--- src/rtl/gate_scanner.sv ---
// Layer gate sequencer: walks every gate of one layer, queries the add/mul wiring
// lookups, and streams one record per wired gate over a valid/ready handshake.
module gate_scanner #(
    parameter int LN_LAYER = 1,
    parameter int G        = 3,
    parameter int NUM_BITS = 3,
    parameter int LN_G     = 1
) (
    input  logic                clk,
    input  logic                rst,
    input  logic                start,
    input  logic [LN_LAYER:0]   layer,
    output logic [LN_G:0]       currGate,
    output logic [LN_LAYER:0]   currLayer,
    input  logic [NUM_BITS:0]   addConnGate,
    input  logic                isAdd,
    input  logic [NUM_BITS:0]   mulConnGate,
    input  logic                isMul,
    output logic                outValid,
    input  logic                outReady,
    output logic [LN_G:0]       outGate,
    output logic [NUM_BITS:0]   outConnGate,
    output logic                outIsMul,
    output logic [LN_G+1:0]     addCount,
    output logic [LN_G+1:0]     mulCount,
    output logic                busy,
    output logic                done,
    output logic                conflict
);

    typedef enum logic [1:0] {
        S_IDLE,
        S_SCAN,
        S_EMIT,
        S_DONE
    } state_t;

    localparam logic [LN_G:0] LAST_GATE = (LN_G+1)'(G - 1);

    state_t              r_state;
    state_t              w_next;
    logic [LN_G:0]       r_curr_gate;
    logic [LN_LAYER:0]   r_curr_layer;
    logic [LN_G:0]       r_out_gate;
    logic [NUM_BITS:0]   r_out_conn;
    logic                r_out_is_mul;
    logic [LN_G+1:0]     r_add_count;
    logic [LN_G+1:0]     r_mul_count;
    logic                r_conflict;

    logic w_last;
    logic w_accept;
    logic w_cap_add;
    logic w_cap_mul;
    logic w_step;
    logic w_hit_conflict;

    assign w_last = (r_curr_gate == LAST_GATE);

    always_ff @(posedge clk) begin
        if (rst) r_state <= S_IDLE;
        else     r_state <= w_next;
    end

    always_comb begin
        w_next         = r_state;
        w_accept       = 1'b0;
        w_cap_add      = 1'b0;
        w_cap_mul      = 1'b0;
        w_step         = 1'b0;
        w_hit_conflict = 1'b0;
        case (r_state)
            S_IDLE: begin
                if (start) begin
                    w_accept = 1'b1;
                    w_next   = S_SCAN;
                end
            end
            S_SCAN: begin
                if (isAdd && !isMul) begin
                    w_cap_add = 1'b1;
                    w_next    = S_EMIT;
                end else if (isMul && !isAdd) begin
                    w_cap_mul = 1'b1;
                    w_next    = S_EMIT;
                end else begin
                    // unwired or doubly-wired gate: no record, one cycle only
                    w_hit_conflict = isAdd && isMul;
                    if (w_last) w_next = S_DONE;
                    else        w_step = 1'b1;
                end
            end
            S_EMIT: begin
                if (outReady) begin
                    if (w_last) begin
                        w_next = S_DONE;
                    end else begin
                        w_step = 1'b1;
                        w_next = S_SCAN;
                    end
                end
            end
            S_DONE: w_next = S_IDLE;
            default: w_next = S_IDLE;
        endcase
    end

    always_ff @(posedge clk) begin
        if (rst) begin
            r_curr_gate  <= '0;
            r_curr_layer <= '0;
            r_out_gate   <= '0;
            r_out_conn   <= '0;
            r_out_is_mul <= 1'b0;
            r_add_count  <= '0;
            r_mul_count  <= '0;
            r_conflict   <= 1'b0;
        end else begin
            if (w_accept) begin
                r_curr_layer <= layer;
                r_curr_gate  <= '0;
                r_add_count  <= '0;
                r_mul_count  <= '0;
                r_conflict   <= 1'b0;
            end
            if (w_step) r_curr_gate <= r_curr_gate + 1'b1;
            if (w_cap_add) begin
                r_out_gate   <= r_curr_gate;
                r_out_conn   <= addConnGate;
                r_out_is_mul <= 1'b0;
                r_add_count  <= r_add_count + 1'b1;
            end
            if (w_cap_mul) begin
                r_out_gate   <= r_curr_gate;
                r_out_conn   <= mulConnGate;
                r_out_is_mul <= 1'b1;
                r_mul_count  <= r_mul_count + 1'b1;
            end
            if (w_hit_conflict) r_conflict <= 1'b1;
        end
    end

    assign currGate    = r_curr_gate;
    assign currLayer   = r_curr_layer;
    assign outGate     = r_out_gate;
    assign outConnGate = r_out_conn;
    assign outIsMul    = r_out_is_mul;
    assign addCount    = r_add_count;
    assign mulCount    = r_mul_count;
    assign conflict    = r_conflict;
    // decoded straight from the state register so valid never depends on outReady
    assign outValid    = (r_state == S_EMIT);
    assign busy        = (r_state == S_SCAN) || (r_state == S_EMIT);
    assign done        = (r_state == S_DONE);

endmodule

--- config.mk ---
export PLATFORM = ihp-sg13g2
export DESIGN_NAME = gate_scanner
export DESIGN_NICKNAME = d
export VERILOG_FILES = /design/src/rtl/gate_scanner.sv
export SDC_FILE = /design/constraint.sdc
export NUM_CORES = 1
export LEC_CHECK = 0
export BUFFER_PORTS_ARGS = -buffer_cell sg13g2_buf_2
export CAP_MARGIN = 30
export CORE_MARGIN = 35
export CORE_UTILIZATION = 47
export DETAILED_ROUTE_END_ITERATION = 10
export PLACE_DENSITY = 0.75
export SLEW_MARGIN = 20
export SYNTH_ARGS = -nofsm -noshare
export SYNTH_HDL_FRONTEND = slang
export SYNTH_SLANG_ARGS = --single-unit
--- constraint.sdc ---
create_clock -name clk -period 2.53 [get_ports clk]
set_input_delay 0.253 -clock clk [delete_from_list [all_inputs] [get_ports clk]]
set_output_delay 0.253 -clock clk [all_outputs]
set_load 0.03 [all_outputs]
Word-level counts from Yosys, hierarchy flattened. Cells that the tools add are included.

Register bits: 20. Word-level logic and storage cells: 67. Memories kept: 0. Memory bits (writable): 0. Output and inout port bits: 21. Memory bits (read-only): 0. Bits in latches: 0. Bits of input ports: 16.

$lt $le $gt $ge: 0. Reduce and logical (&&, ||, !) cells: 13. Bitwise gates (word level): 0. Eq/ne operators: 7. Add/subtract/negate cells: 3. Shifts and indexed selects: 0. Divide/modulo/power cells: 0. Muxes and demuxes: 35. Multipliers: 0.

Operators with widths (number): $mux W2 (10); $mux W1 (18); $reduce_bool A2 Y1 (5); $mux W3 (3); $mux W4 (2); $pmux W2 S4 (1); $add A3 B1 Y3 const B (2); $eq A2 B2 Y1 const B (3); $ne A4 B4 Y1 const B (1); $logic_and A1 B1 Y1 (3); $reduce_and A3 Y1 (1); $add A2 B1 Y2 const B (1); $eq A2 B1 Y1 const B (1); $logic_not A1 Y1 (2); $logic_not A2 Y1 (1); $ne A2 B1 Y1 const B (1); $ne A2 B2 Y1 const B (1); $pmux W1 S2 (1); $logic_or A1 B1 Y1 (1).

Logic depth before layout (Yosys ltp). Gate-level depths: netlist (run 1).

Depth after elaboration: 6. Gate-level depth with buffers: 5. Mapped depth without buffers: 4.

Worst setup path after synthesis (run 1). No wires, ideal clock.

Kind: flip-flop to flip-flop. Start point: reg r_state[1]. End point: reg r_curr_gate[1] (netlist: currGate[1]). Data arrival time: 0.831 ns. Data required time: 2.408 ns. Period minus slack after synthesis: 0.952 ns. Path slack: 1.578 ns. Buffers on the path: 0. Stages on the path, launching flop included: 5. Cell sequence: dfrbpq_1 nor2b_2 a22oi_1 nor2b_1 mux2_1.

Word-level cells in the longest chain between the ends: 3. Elaborated cells between the ends (all ways): 7. Classes of those cells: eq/ne: 2; mux: 3; reduce/logical: 2.

RTL lines: start, declared (line 40) `state_t r_state;`; start signal, assigned (line 62) `else r_state <= w_next;`; $eq A2 B2 Y1 *; via outValid (line 19) `output logic outValid,`; $pmux W1 S2 * (line 72) `case (r_state)`; $mux W2 / $reduce_bool A2 Y1 (equally long branches); end signal, assigned (line 126) `if (w_step) r_curr_gate <= r_curr_gate + 1'b1;`; end, declared (line 42) `logic [LN_G:0] r_curr_gate;`.

The timed path passes the listed nets; every way through them passes the cells marked *. A chain may end at the register's enable or synchronous reset.

Worst setup path in the final report (run 1).
Start point: reg r_state[1]. End point: out busy.

Word-level cells in the longest chain between the ends: 2. Elaborated cells between the ends (all ways): 3. Classes of those cells: eq/ne: 2; reduce/logical: 1.

RTL lines: $eq A2 B1 Y1 / $eq A2 B2 Y1 (equally long branches) (line 153) `assign busy = (r_state == S_SCAN) || (r_state == S_EMIT);`; $logic_or A1 B1 Y1 * (line 153); end, declared (line 26) `output logic busy,`.

Mark *: on every way between the ends. The rest lies on a longest branch, timed or not.

==> results of run 1 <==
## power by group
group          internal, W  switching [W]  total [W]
Combinational    0.0000345      0.0000484  0.0000829
Clock            0.0000394      0.0000685   0.000108
Sequential        0.000442     0.00000721   0.000449
Total             0.000516       0.000124   0.000640
## synth_stat cells (all sizes together)
master  number  area (um2)
xnor2        3        43.5
tiehi        1        7.26
and3         1        12.7
a221oi       4        58.1
nand3        5        45.4
buf          5        63.5
nor2b        5        52.6
or2          3        27.2
nor3         4        36.3
a21oi       16         145
dfrbpq      20         980
nand2b      10        96.2
o21ai        3        27.2
nand4        1        10.9
and2         6        54.4
or3          1        12.7
a22oi        2        21.7
mux2         5        90.7
inv          7        38.1
nor2         4        32.7
nand2       11        79.8
## per-layer routing
| metal | up-vias | track usage, % |
|---|---|---|
| Metal1 | 516 | - |
| Metal4 | 0 | 0 |
| Metal3 | 16 | 5.57 |
| Metal2 | 403 | 8.32 |
| Metal5 | - | 0 |
## cell families after synthesis
family / share of synthesized area (%)
and+or+nand+nor: 23.8
muxes: 4.69
AOI/OAI and AO/OA: 13.0
buffers and inverters: 5.25
xor gates and xnor gates: 2.25
other: 0.375
DFF: 50.6
## critical path: stages (launching register included)
cell and delay, ns:
dfrbpq_1 0.26, nor2b_2 0.18, nand2b_1 0.10, buf_2 0.12
## stage by stage
| stage | util, % | instances |
|---|---|---|
| 3_3_place_gp | 61.5 | 172 |
| 6_report | 62.6 | 177 |
| 4_1_cts | 62.6 | 177 |
| 5_1_grt | 62.6 | 177 |
| 2_1_floorplan | - | 136 |
| 3_5_place_dp | 61.5 | 172 |
## flip-flops by register name (all words and copies together) (netlist names)
register,cells
addCount,3
conflict,1
currGate,2
currLayer,2
mulCount,3
outConnGate,4
outGate,2
outIsMul,1
r_state,2
## placed cells by master (no fill, tap or decap)
| cell type | count |
|---|---|
| buf_2 | 41 |
| dfrbpq_1 | 20 |
| tiehi | 20 |
| a21oi_1 | 16 |
| nand2_1 | 11 |
| nand2b_1 | 9 |
| inv_1 | 7 |
| and2_1 | 6 |
| mux2_1 | 5 |
| nand3_1 | 5 |
| buf_1 | 5 |
| a221oi_1 | 4 |
| nor3_1 | 4 |
| xnor2_1 | 3 |
| or2_1 | 3 |
| nor2b_1 | 3 |
| o21ai_1 | 3 |
| nor2_1 | 3 |
| nor2b_2 | 2 |
| a22oi_1 | 2 |
| nand2b_2 | 1 |
| nor2_2 | 1 |
| nand4_1 | 1 |
| or3_1 | 1 |
| and3_1 | 1 |
## how the worst min path moves through the flow
| stage | from | depth (start not counted) | end | slack, ns |
|---|---|---|---|---|
| floorplan | rst | 1 | outConnGate[2] | 0.31 |
| global placement | outConnGate[2] | 2 | outConnGate[2] | 0.29 |
| detailed placement | addCount[1] | 1 | addCount[1] | 0.29 |
| CTS | mulConnGate[1] | 3 | outConnGate[1] | 0.22 |
| global route | mulConnGate[1] | 3 | outConnGate[1] | 0.21 |
| finish | mulConnGate[1] | 3 | outConnGate[1] | 0.23 |
## final cells by class
cell class / instances / area, um2 / share of cell area, %
clock buffer: 5 / 45.4 / 1.88
inverter: 7 / 38.1 / 1.58
multi-input combinational: 84 / 847 / 35.0
sequential: 20 / 980 / 40.5
tie: 20 / 145 / 6.00
timing repair buffer: 41 / 363 / 15.0
==> results.json, run 1 <==
{
  "cts.clk_slew.worst_paths_ns": 0.07,
  "status": "completed",
  "netlist_instances": 117,
  "rr_endpoint": "outConnGate[2]",
  "rsz0062_at_grt": "no",
  "top_layer_used": "Metal4",
  "routed_wl_mm": 4.47,
  "dieArea_mm2": 0.0180,
  "skew_ns": 0.0116,
  "yosysSeqAreaShare_pct": 50.6,
  "setup_violations": 0,
  "reg2regPathDepth": 4,
  "holdBufCountCts": 0,
  "cts_setup_buffers": 0,
  "drc_errors": 0,
  "grt_pass1_wl_mm": 6.51,
  "ioPinCount": 37,
  "antenna_left": 0,
  "maxSlewHeadroom_pct": 93.0,
  "max_cap_violations": 0,
  "pre_cts_slack_ns": 1.36,
  "worstReg2RegStart": "r_state[0]",
  "metal2_length_mm": 2.35,
  "hold_viol": 0,
  "tightestPinTransition_ns": 0.176,
  "antenna_found_initial": 0,
  "rrSetupSlack_ns": 1.45,
  "critPathMaxFanout": 7,
  "tns_ns": 0,
  "port_buffers": 36,
  "die_h_um": 134,
  "vdd_drop_max_mv": 1.41,
  "wl_metal4_um": 70,
  "slew_viol_final": 0,
  "critical_path_class": "register to output port",
  "wl_per_cell_um": 25.2,
  "cts_tree": "built",
  "endpoint": "busy",
  "finalCritPeriodShare_pct": 44.0,
  "min_path_type": "input pin to register",
  "drive_gt1_share_pct": 25.4,
  "track_usage_pct": 3.40,
  "crit_path_start_kind": "register",
  "design.core.area_mm2": 0.00386,
  "critPathCaptureType": "output port",
  "power-per-cell-area_mw_per_mm2": 265,
  "wl_metal3_mm": 2.04,
  "insertion_delay_ns": 0.20,
  "cts-htree-levels": 2,
  "vias": 935,
  "grt-ovfl-total": 0,
  "ys_types": 27,
  "drv_fanout": 0,
  "total_power_w": 0.000640,
  "clock-sinks": 20,
  "place_congestion": 0.531,
  "design_area_mm2": 0.00242,
  "first_iter_violations": 49,
  "min_period_ns": 1.11,
  "root_buffer": "buf_2",
  "syn2layout_area_growth_pct": 24.9,
  "antenna_cells": 0,
  "avgViaCountPerCell": 5.28,
  "fin_ws_ns": 1.42,
  "die_width_um": 134,
  "ys_seq_elements": 20,
  "cp_data_arrival_time_ns": 0.86,
  "leakage_nw": 98.0,
  "tapCellCount": 0,
  "place_area_mm2": 0.00237,
  "drt_pass1_iterations": 4,
  "num_rows": 16,
  "timing.fmax_mhz": 899,
  "grt_pass1_vias": 948,
  "hold_ws_ns": 0.233,
  "start_util_pct": 50.1,
  "postSynthAreaPerCell_um2": 16.5,
  "cts_buffers": 5,
  "clockBufferDepth": 2,
  "hpwlAfterDp_mm": 3.67,
  "cts_resized": 0,
  "synth_area_mm2": 0.00194,
  "final_net_count": 195,
  "cp-startpoint": "r_state[1]",
  "synth_warnings": 1,
  "grt_max_degree": 9,
  "cp.required_ns": 2.28,
  "fill_cells": 219
}
Power figures use the tool's default switching activity.
==> run 2: changes to the inputs <==
Clock period 2.53 ns to 1.1 ns, I/O delays scaled along.
==> results.json, run 2 (synthesized netlist as in run 1, its figures left out) <==
{
  "min_from": "mulConnGate[1]",
  "cp_data_arrival_time_ns": 0.90,
  "design.core.area_mm2": 0.00386,
  "slew_viol_final": 0,
  "final_common_cell": "buf_2",
  "cts-htree-levels": 2,
  "metal2_length_mm": 2.33,
  "place_inst": 174,
  "min_period_ns": 1.01,
  "rrSetupSlack_ns": 0.11,
  "critPathCaptureType": "output port",
  "die_width_um": 134,
  "holdPathStages": 3,
  "clockBufferDepth": 2,
  "cts_buffers": 5,
  "track_usage_pct": 3.42,
  "dieArea_mm2": 0.0180,
  "hpwlAfterDp_mm": 3.74,
  "grt_pass1_vias": 950,
  "rsz0062_at_grt": "no",
  "wl_metal4_um": 96,
  "drv_fanout": 0,
  "holdBufCountCts": 0,
  "port_buffers": 36,
  "num_rows": 16,
  "cts_setup_buffers": 0,
  "antenna_left": 0,
  "cpMaxStageDelayCell": "dfrbpq_1",
  "critPathMaxFanout": 5,
  "cpPeakStageDelay_ns": 0.22,
  "avgViaCountPerCell": 5.21,
  "final_cell_mix": "41 x buf_2, 20 x dfrbpq_1, 20 x tiehi",
  "antenna_found_initial": 0,
  "tightestPinTransition_ns": 0.165,
  "crit_path_start_kind": "register",
  "vdd_drop_max_mv": 6.04,
  "status": "completed",
  "grt_pass1_wl_mm": 6.53,
  "worstReg2RegStart": "r_state[0]",
  "cp_cell_sequence": "buf_1 -> nor2b_2 -> nand2b_1 -> buf_2",
  "routed_wl_mm": 4.46,
  "final_net_count": 197,
  "min_path_type": "input pin to register",
  "start_util_pct": 50.1,
  "timing.fmax_mhz": 989,
  "first_iter_violations": 67,
  "ioPinCount": 37,
  "max_cap_violations": 0,
  "maxSlewHeadroom_pct": 93.4,
  "critical_path_class": "register to output port",
  "tns_ns": 0,
  "grt_max_degree": 9,
  "rr_endpoint": "outConnGate[3]",
  "cp.required_ns": 0.99,
  "grt-ovfl-total": 0,
  "power-per-cell-area_mw_per_mm2": 602,
  "finalCritPeriodShare_pct": 91.9,
  "cts_resized": 0,
  "drc_errors": 0,
  "wl_metal3_mm": 2.03,
  "drive_gt1_share_pct": 25.7,
  "wl_per_cell_um": 24.9,
  "drt_pass1_iterations": 4,
  "final_cells": 179,
  "antenna_cells": 0,
  "die_h_um": 134,
  "place_congestion": 0.536,
  "fin_ws_ns": 0.0894,
  "pre_cts_slack_ns": 0.144,
  "clock-sinks": 20,
  "cts.clk_slew.worst_paths_ns": 0.06,
  "hold_viol": 0,
  "vias": 933,
  "insertion_delay_ns": 0.20,
  "setup_violations": 0,
  "tapCellCount": 0,
  "syn2layout_area_growth_pct": 26.5,
  "largest_register_ffs": 4,
  "skew_ns": 0.00930,
  "leakage_nw": 96.0,
  "root_buffer": "buf_2",
  "holdPathEnd": "outConnGate[1]",
  "cts_tree": "built",
  "reg2regPathDepth": 4
}
run 2: cell types whose count changed in the layout (fill, tap and decap cells not counted), sizes merged:
cell,change
buf,+2
run 2: through the flow:
step | hold WS, ns | cell area, um2 | power, W | util [%]
global route | 0.0804 | 2450 | 0.00153 | 63.4
floorplan | 0.166 | 2070 | 0.00118 | -
finish | 0.0912 | 2450 | 0.00148 | 63.4
global placement | 0.292 | 2400 | 0.00125 | 62.3
CTS | 0.0835 | 2450 | 0.00149 | 63.4
detailed placement | 0.296 | 2400 | 0.00125 | 62.3
run 2: worst max-delay path by stage:
stage,startpoint,endpoint,slack [ns],cells after the start
floorplan,r_state[1],currGate[1],0.15,4
global placement,r_state[0],outConnGate[0],0.19,4
detailed placement,r_state[0],outConnGate[3],0.14,4
CTS,r_state[0],busy,0.07,4
global route,r_state[0],busy,0.006,4
finish,r_state[0],busy,0.09,4
run 2: report_power, final:
part / switching [W] / internal [W]
clock: 0.000151 / 0.0000904
sequential: 0.0000149 / 0.00102
combinational: 0.000115 / 0.0000873
run 2: cell type report:
type                    count  area (um2)
inverters                   7        38.1
tie cells                  20         145
clock buffers               5        45.4
repair buffers             43         394
fillers                   228        1410
flip-flops and latches     20         980
multi-input cells          84         847
run 2: layer usage:
metal   up-vias  part of all wire (%)  GRT usage [%]
Metal3       20                    46           5.61
Metal2      396                    52           8.35
Metal1      517                     -              -
Metal5        -                     0              0
Metal4        0                   2.2              0
run 2: critical path, delay by kind of cell (launching register included):
family / cells / cell delay [ns]
AND/OR/NAND/NOR: 2 / 0.23
buffers and inverters: 2 / 0.25
flip-flops: 1 / 0.22
==> run 3: changes to the inputs <==
Settings changed: BUFFER_PORTS_ARGS -buffer_cell sg13g2_buf_2 to -buffer_cell sg13g2_buf_1, PLACE_DENSITY 0.75 to 0.87, SETUP_SLACK_MARGIN set to 0.5.
==> results.json, run 3 (synthesized netlist as in run 1, its figures left out) <==
{
  "status": "completed",
  "crit_path_start_kind": "register",
  "hpwlAfterDp_mm": 3.81,
  "insertion_delay_ns": 0.20,
  "drt_pass1_iterations": 4,
  "critical_path_class": "register to register",
  "grt_max_degree": 9,
  "metal2_length_mm": 3.49,
  "largest_register_ffs": 4,
  "cpMaxStageDelayCell": "dfrbpq_2",
  "reg2regPathDepth": 5,
  "port_buffers": 36,
  "final_cells": 221,
  "antenna_cells": 0,
  "final_common_cell": "buf_1",
  "drv_fanout": 0,
  "finalCritPeriodShare_pct": 93.3,
  "max_cap_violations": 0,
  "setup_violations": 0,
  "critPathTopFamily": "simple AND/OR/NAND/NOR gates",
  "drive_gt1_share_pct": 33.5,
  "min_period_ns": 1.03,
  "cp_num_buf_inv": 2,
  "hold_ws_ns": 0.109,
  "dieArea_mm2": 0.0180,
  "skew_ns": 0.0128,
  "avgViaCountPerCell": 5.87,
  "tapCellCount": 0,
  "root_buffer": "buf_2",
  "cp.required_ns": 1.15,
  "cp_data_arrival_time_ns": 1.08,
  "hold_viol": 0,
  "place_congestion": 0.536,
  "ioPinCount": 37,
  "fin_ws_ns": 0.0739,
  "critical_path_depth": 5,
  "power-per-cell-area_mw_per_mm2": 514,
  "leakage_nw": 76.8,
  "final_cell_mix": "55 x buf_1, 24 x buf_8, 20 x tiehi",
  "clock-sinks": 20,
  "critPathMaxFanout": 8,
  "cts_buffers": 5,
  "vias": 1297,
  "rsz0062_at_grt": "yes",
  "die_h_um": 134,
  "design.core.area_mm2": 0.00386,
  "critPathCaptureType": "register",
  "final_net_count": 238,
  "clockBufferDepth": 2,
  "fin_util_pct": 82.7,
  "holdPathStages": 3,
  "start_util_pct": 50.1,
  "antenna_left": 0,
  "drc_errors": 0,
  "tightestPinTransition_ns": 0.225,
  "cts-htree-levels": 2,
  "num_rows": 16,
  "grt_pass1_vias": 1099,
  "syn2layout_area_growth_pct": 64.9,
  "first_iter_violations": 159,
  "fill_cells": 128,
  "grt_pass1_wl_mm": 7.91,
  "cts_tree": "built",
  "antenna_found_initial": 0,
  "wl_metal4_um": 626,
  "routed_wl_mm": 6.68,
  "wl_metal3_mm": 2.57,
  "place_inst": 172,
  "timing.fmax_mhz": 975,
  "cpPeakStageDelay_ns": 0.24,
  "slew_viol_final": 0,
  "tns_ns": 0,
  "die_width_um": 134,
  "wl_per_cell_um": 30.2,
  "track_usage_pct": 4.04,
  "pre_cts_slack_ns": 0.100,
  "grt-ovfl-total": 0,
  "cp_cell_sequence": "nor2b_2 -> buf_1 -> nand2b_2 -> buf_8 -> a221oi_1",
  "cts.clk_slew.worst_paths_ns": 0.07,
  "min_path_type": "input pin to register",
  "vdd_drop_max_mv": 4.97,
  "maxSlewHeadroom_pct": 91.0
}
-- run 3: cell types whose count changed in the layout (fill, tap and decap cells not counted), moves of 3 or more --
cell and change:
buf_2 -31, buf_1 +49, dfrbpq_1 -19, nand2b_2 +3
a21oi_1 -8, buf_8 +23, or2_2 +3, or2_1 -3
a21oi_2 +8, nand2b_1 -3, dfrbpq_2 +19
-- run 3: report_power, final --
part	switching, W	internal [W]
clock	0.000167	0.000101
combinational	0.000159	0.000166
sequential	0.0000216	0.00102
total	0.000348	0.00129
-- run 3: final timing paths --
| kind | from | endpoint | slack [ns] |
|---|---|---|---|
| worst max-delay path | r_state[0] | outConnGate[3] | 0.07 |
| worst min-delay path | mulConnGate[0] | outConnGate[0] | 0.11 |
| worst max register to register | r_state[0] | outConnGate[3] | 0.07 |
| worst min register to register | outIsMul | outIsMul | 0.33 |
-- run 3: repair_timing --
action                     4_1_cts  5_1_grt
resized for setup               79       20
hold buffers                     0        0
setup buffers                   26       17
pin swaps                        6        5
setup endpoints to repair       41       41
-- run 3: final cells by class --
cell class	count	area [um2]	share of cell area [%]
sequential	20	1010	31.8
inverter	7	38.1	1.19
tie	20	145	4.55
multi-input combinational	84	924	28.9
clock buffer	6	52.6	1.65
timing repair buffer	84	1020	31.9
-- run 3: worst register-to-register path, stage delays in order, from the launching register on --
cell      delay, ns
dfrbpq_2       0.24
nor2b_2        0.14
buf_1          0.10
nand2b_2       0.11
buf_8          0.12
a221oi_1       0.16
-- run 3: routing by layer --
metal,global-route usage [%],vias up,part of all wire (%)
Metal5,0,-,0
Metal4,0,0,9.4
Metal3,5.80,81,38
Metal2,10.9,616,52
Metal1,-,600,-
-- run 3: per-stage QoR --
step | area [um2] | total power [W]
finish | 3190 | 0.00164
global route | 3190 | 0.00168
CTS | 2960 | 0.00158
detailed placement | 2350 | 0.00124
global placement | 2350 | 0.00123
floorplan | 2160 | 0.00119
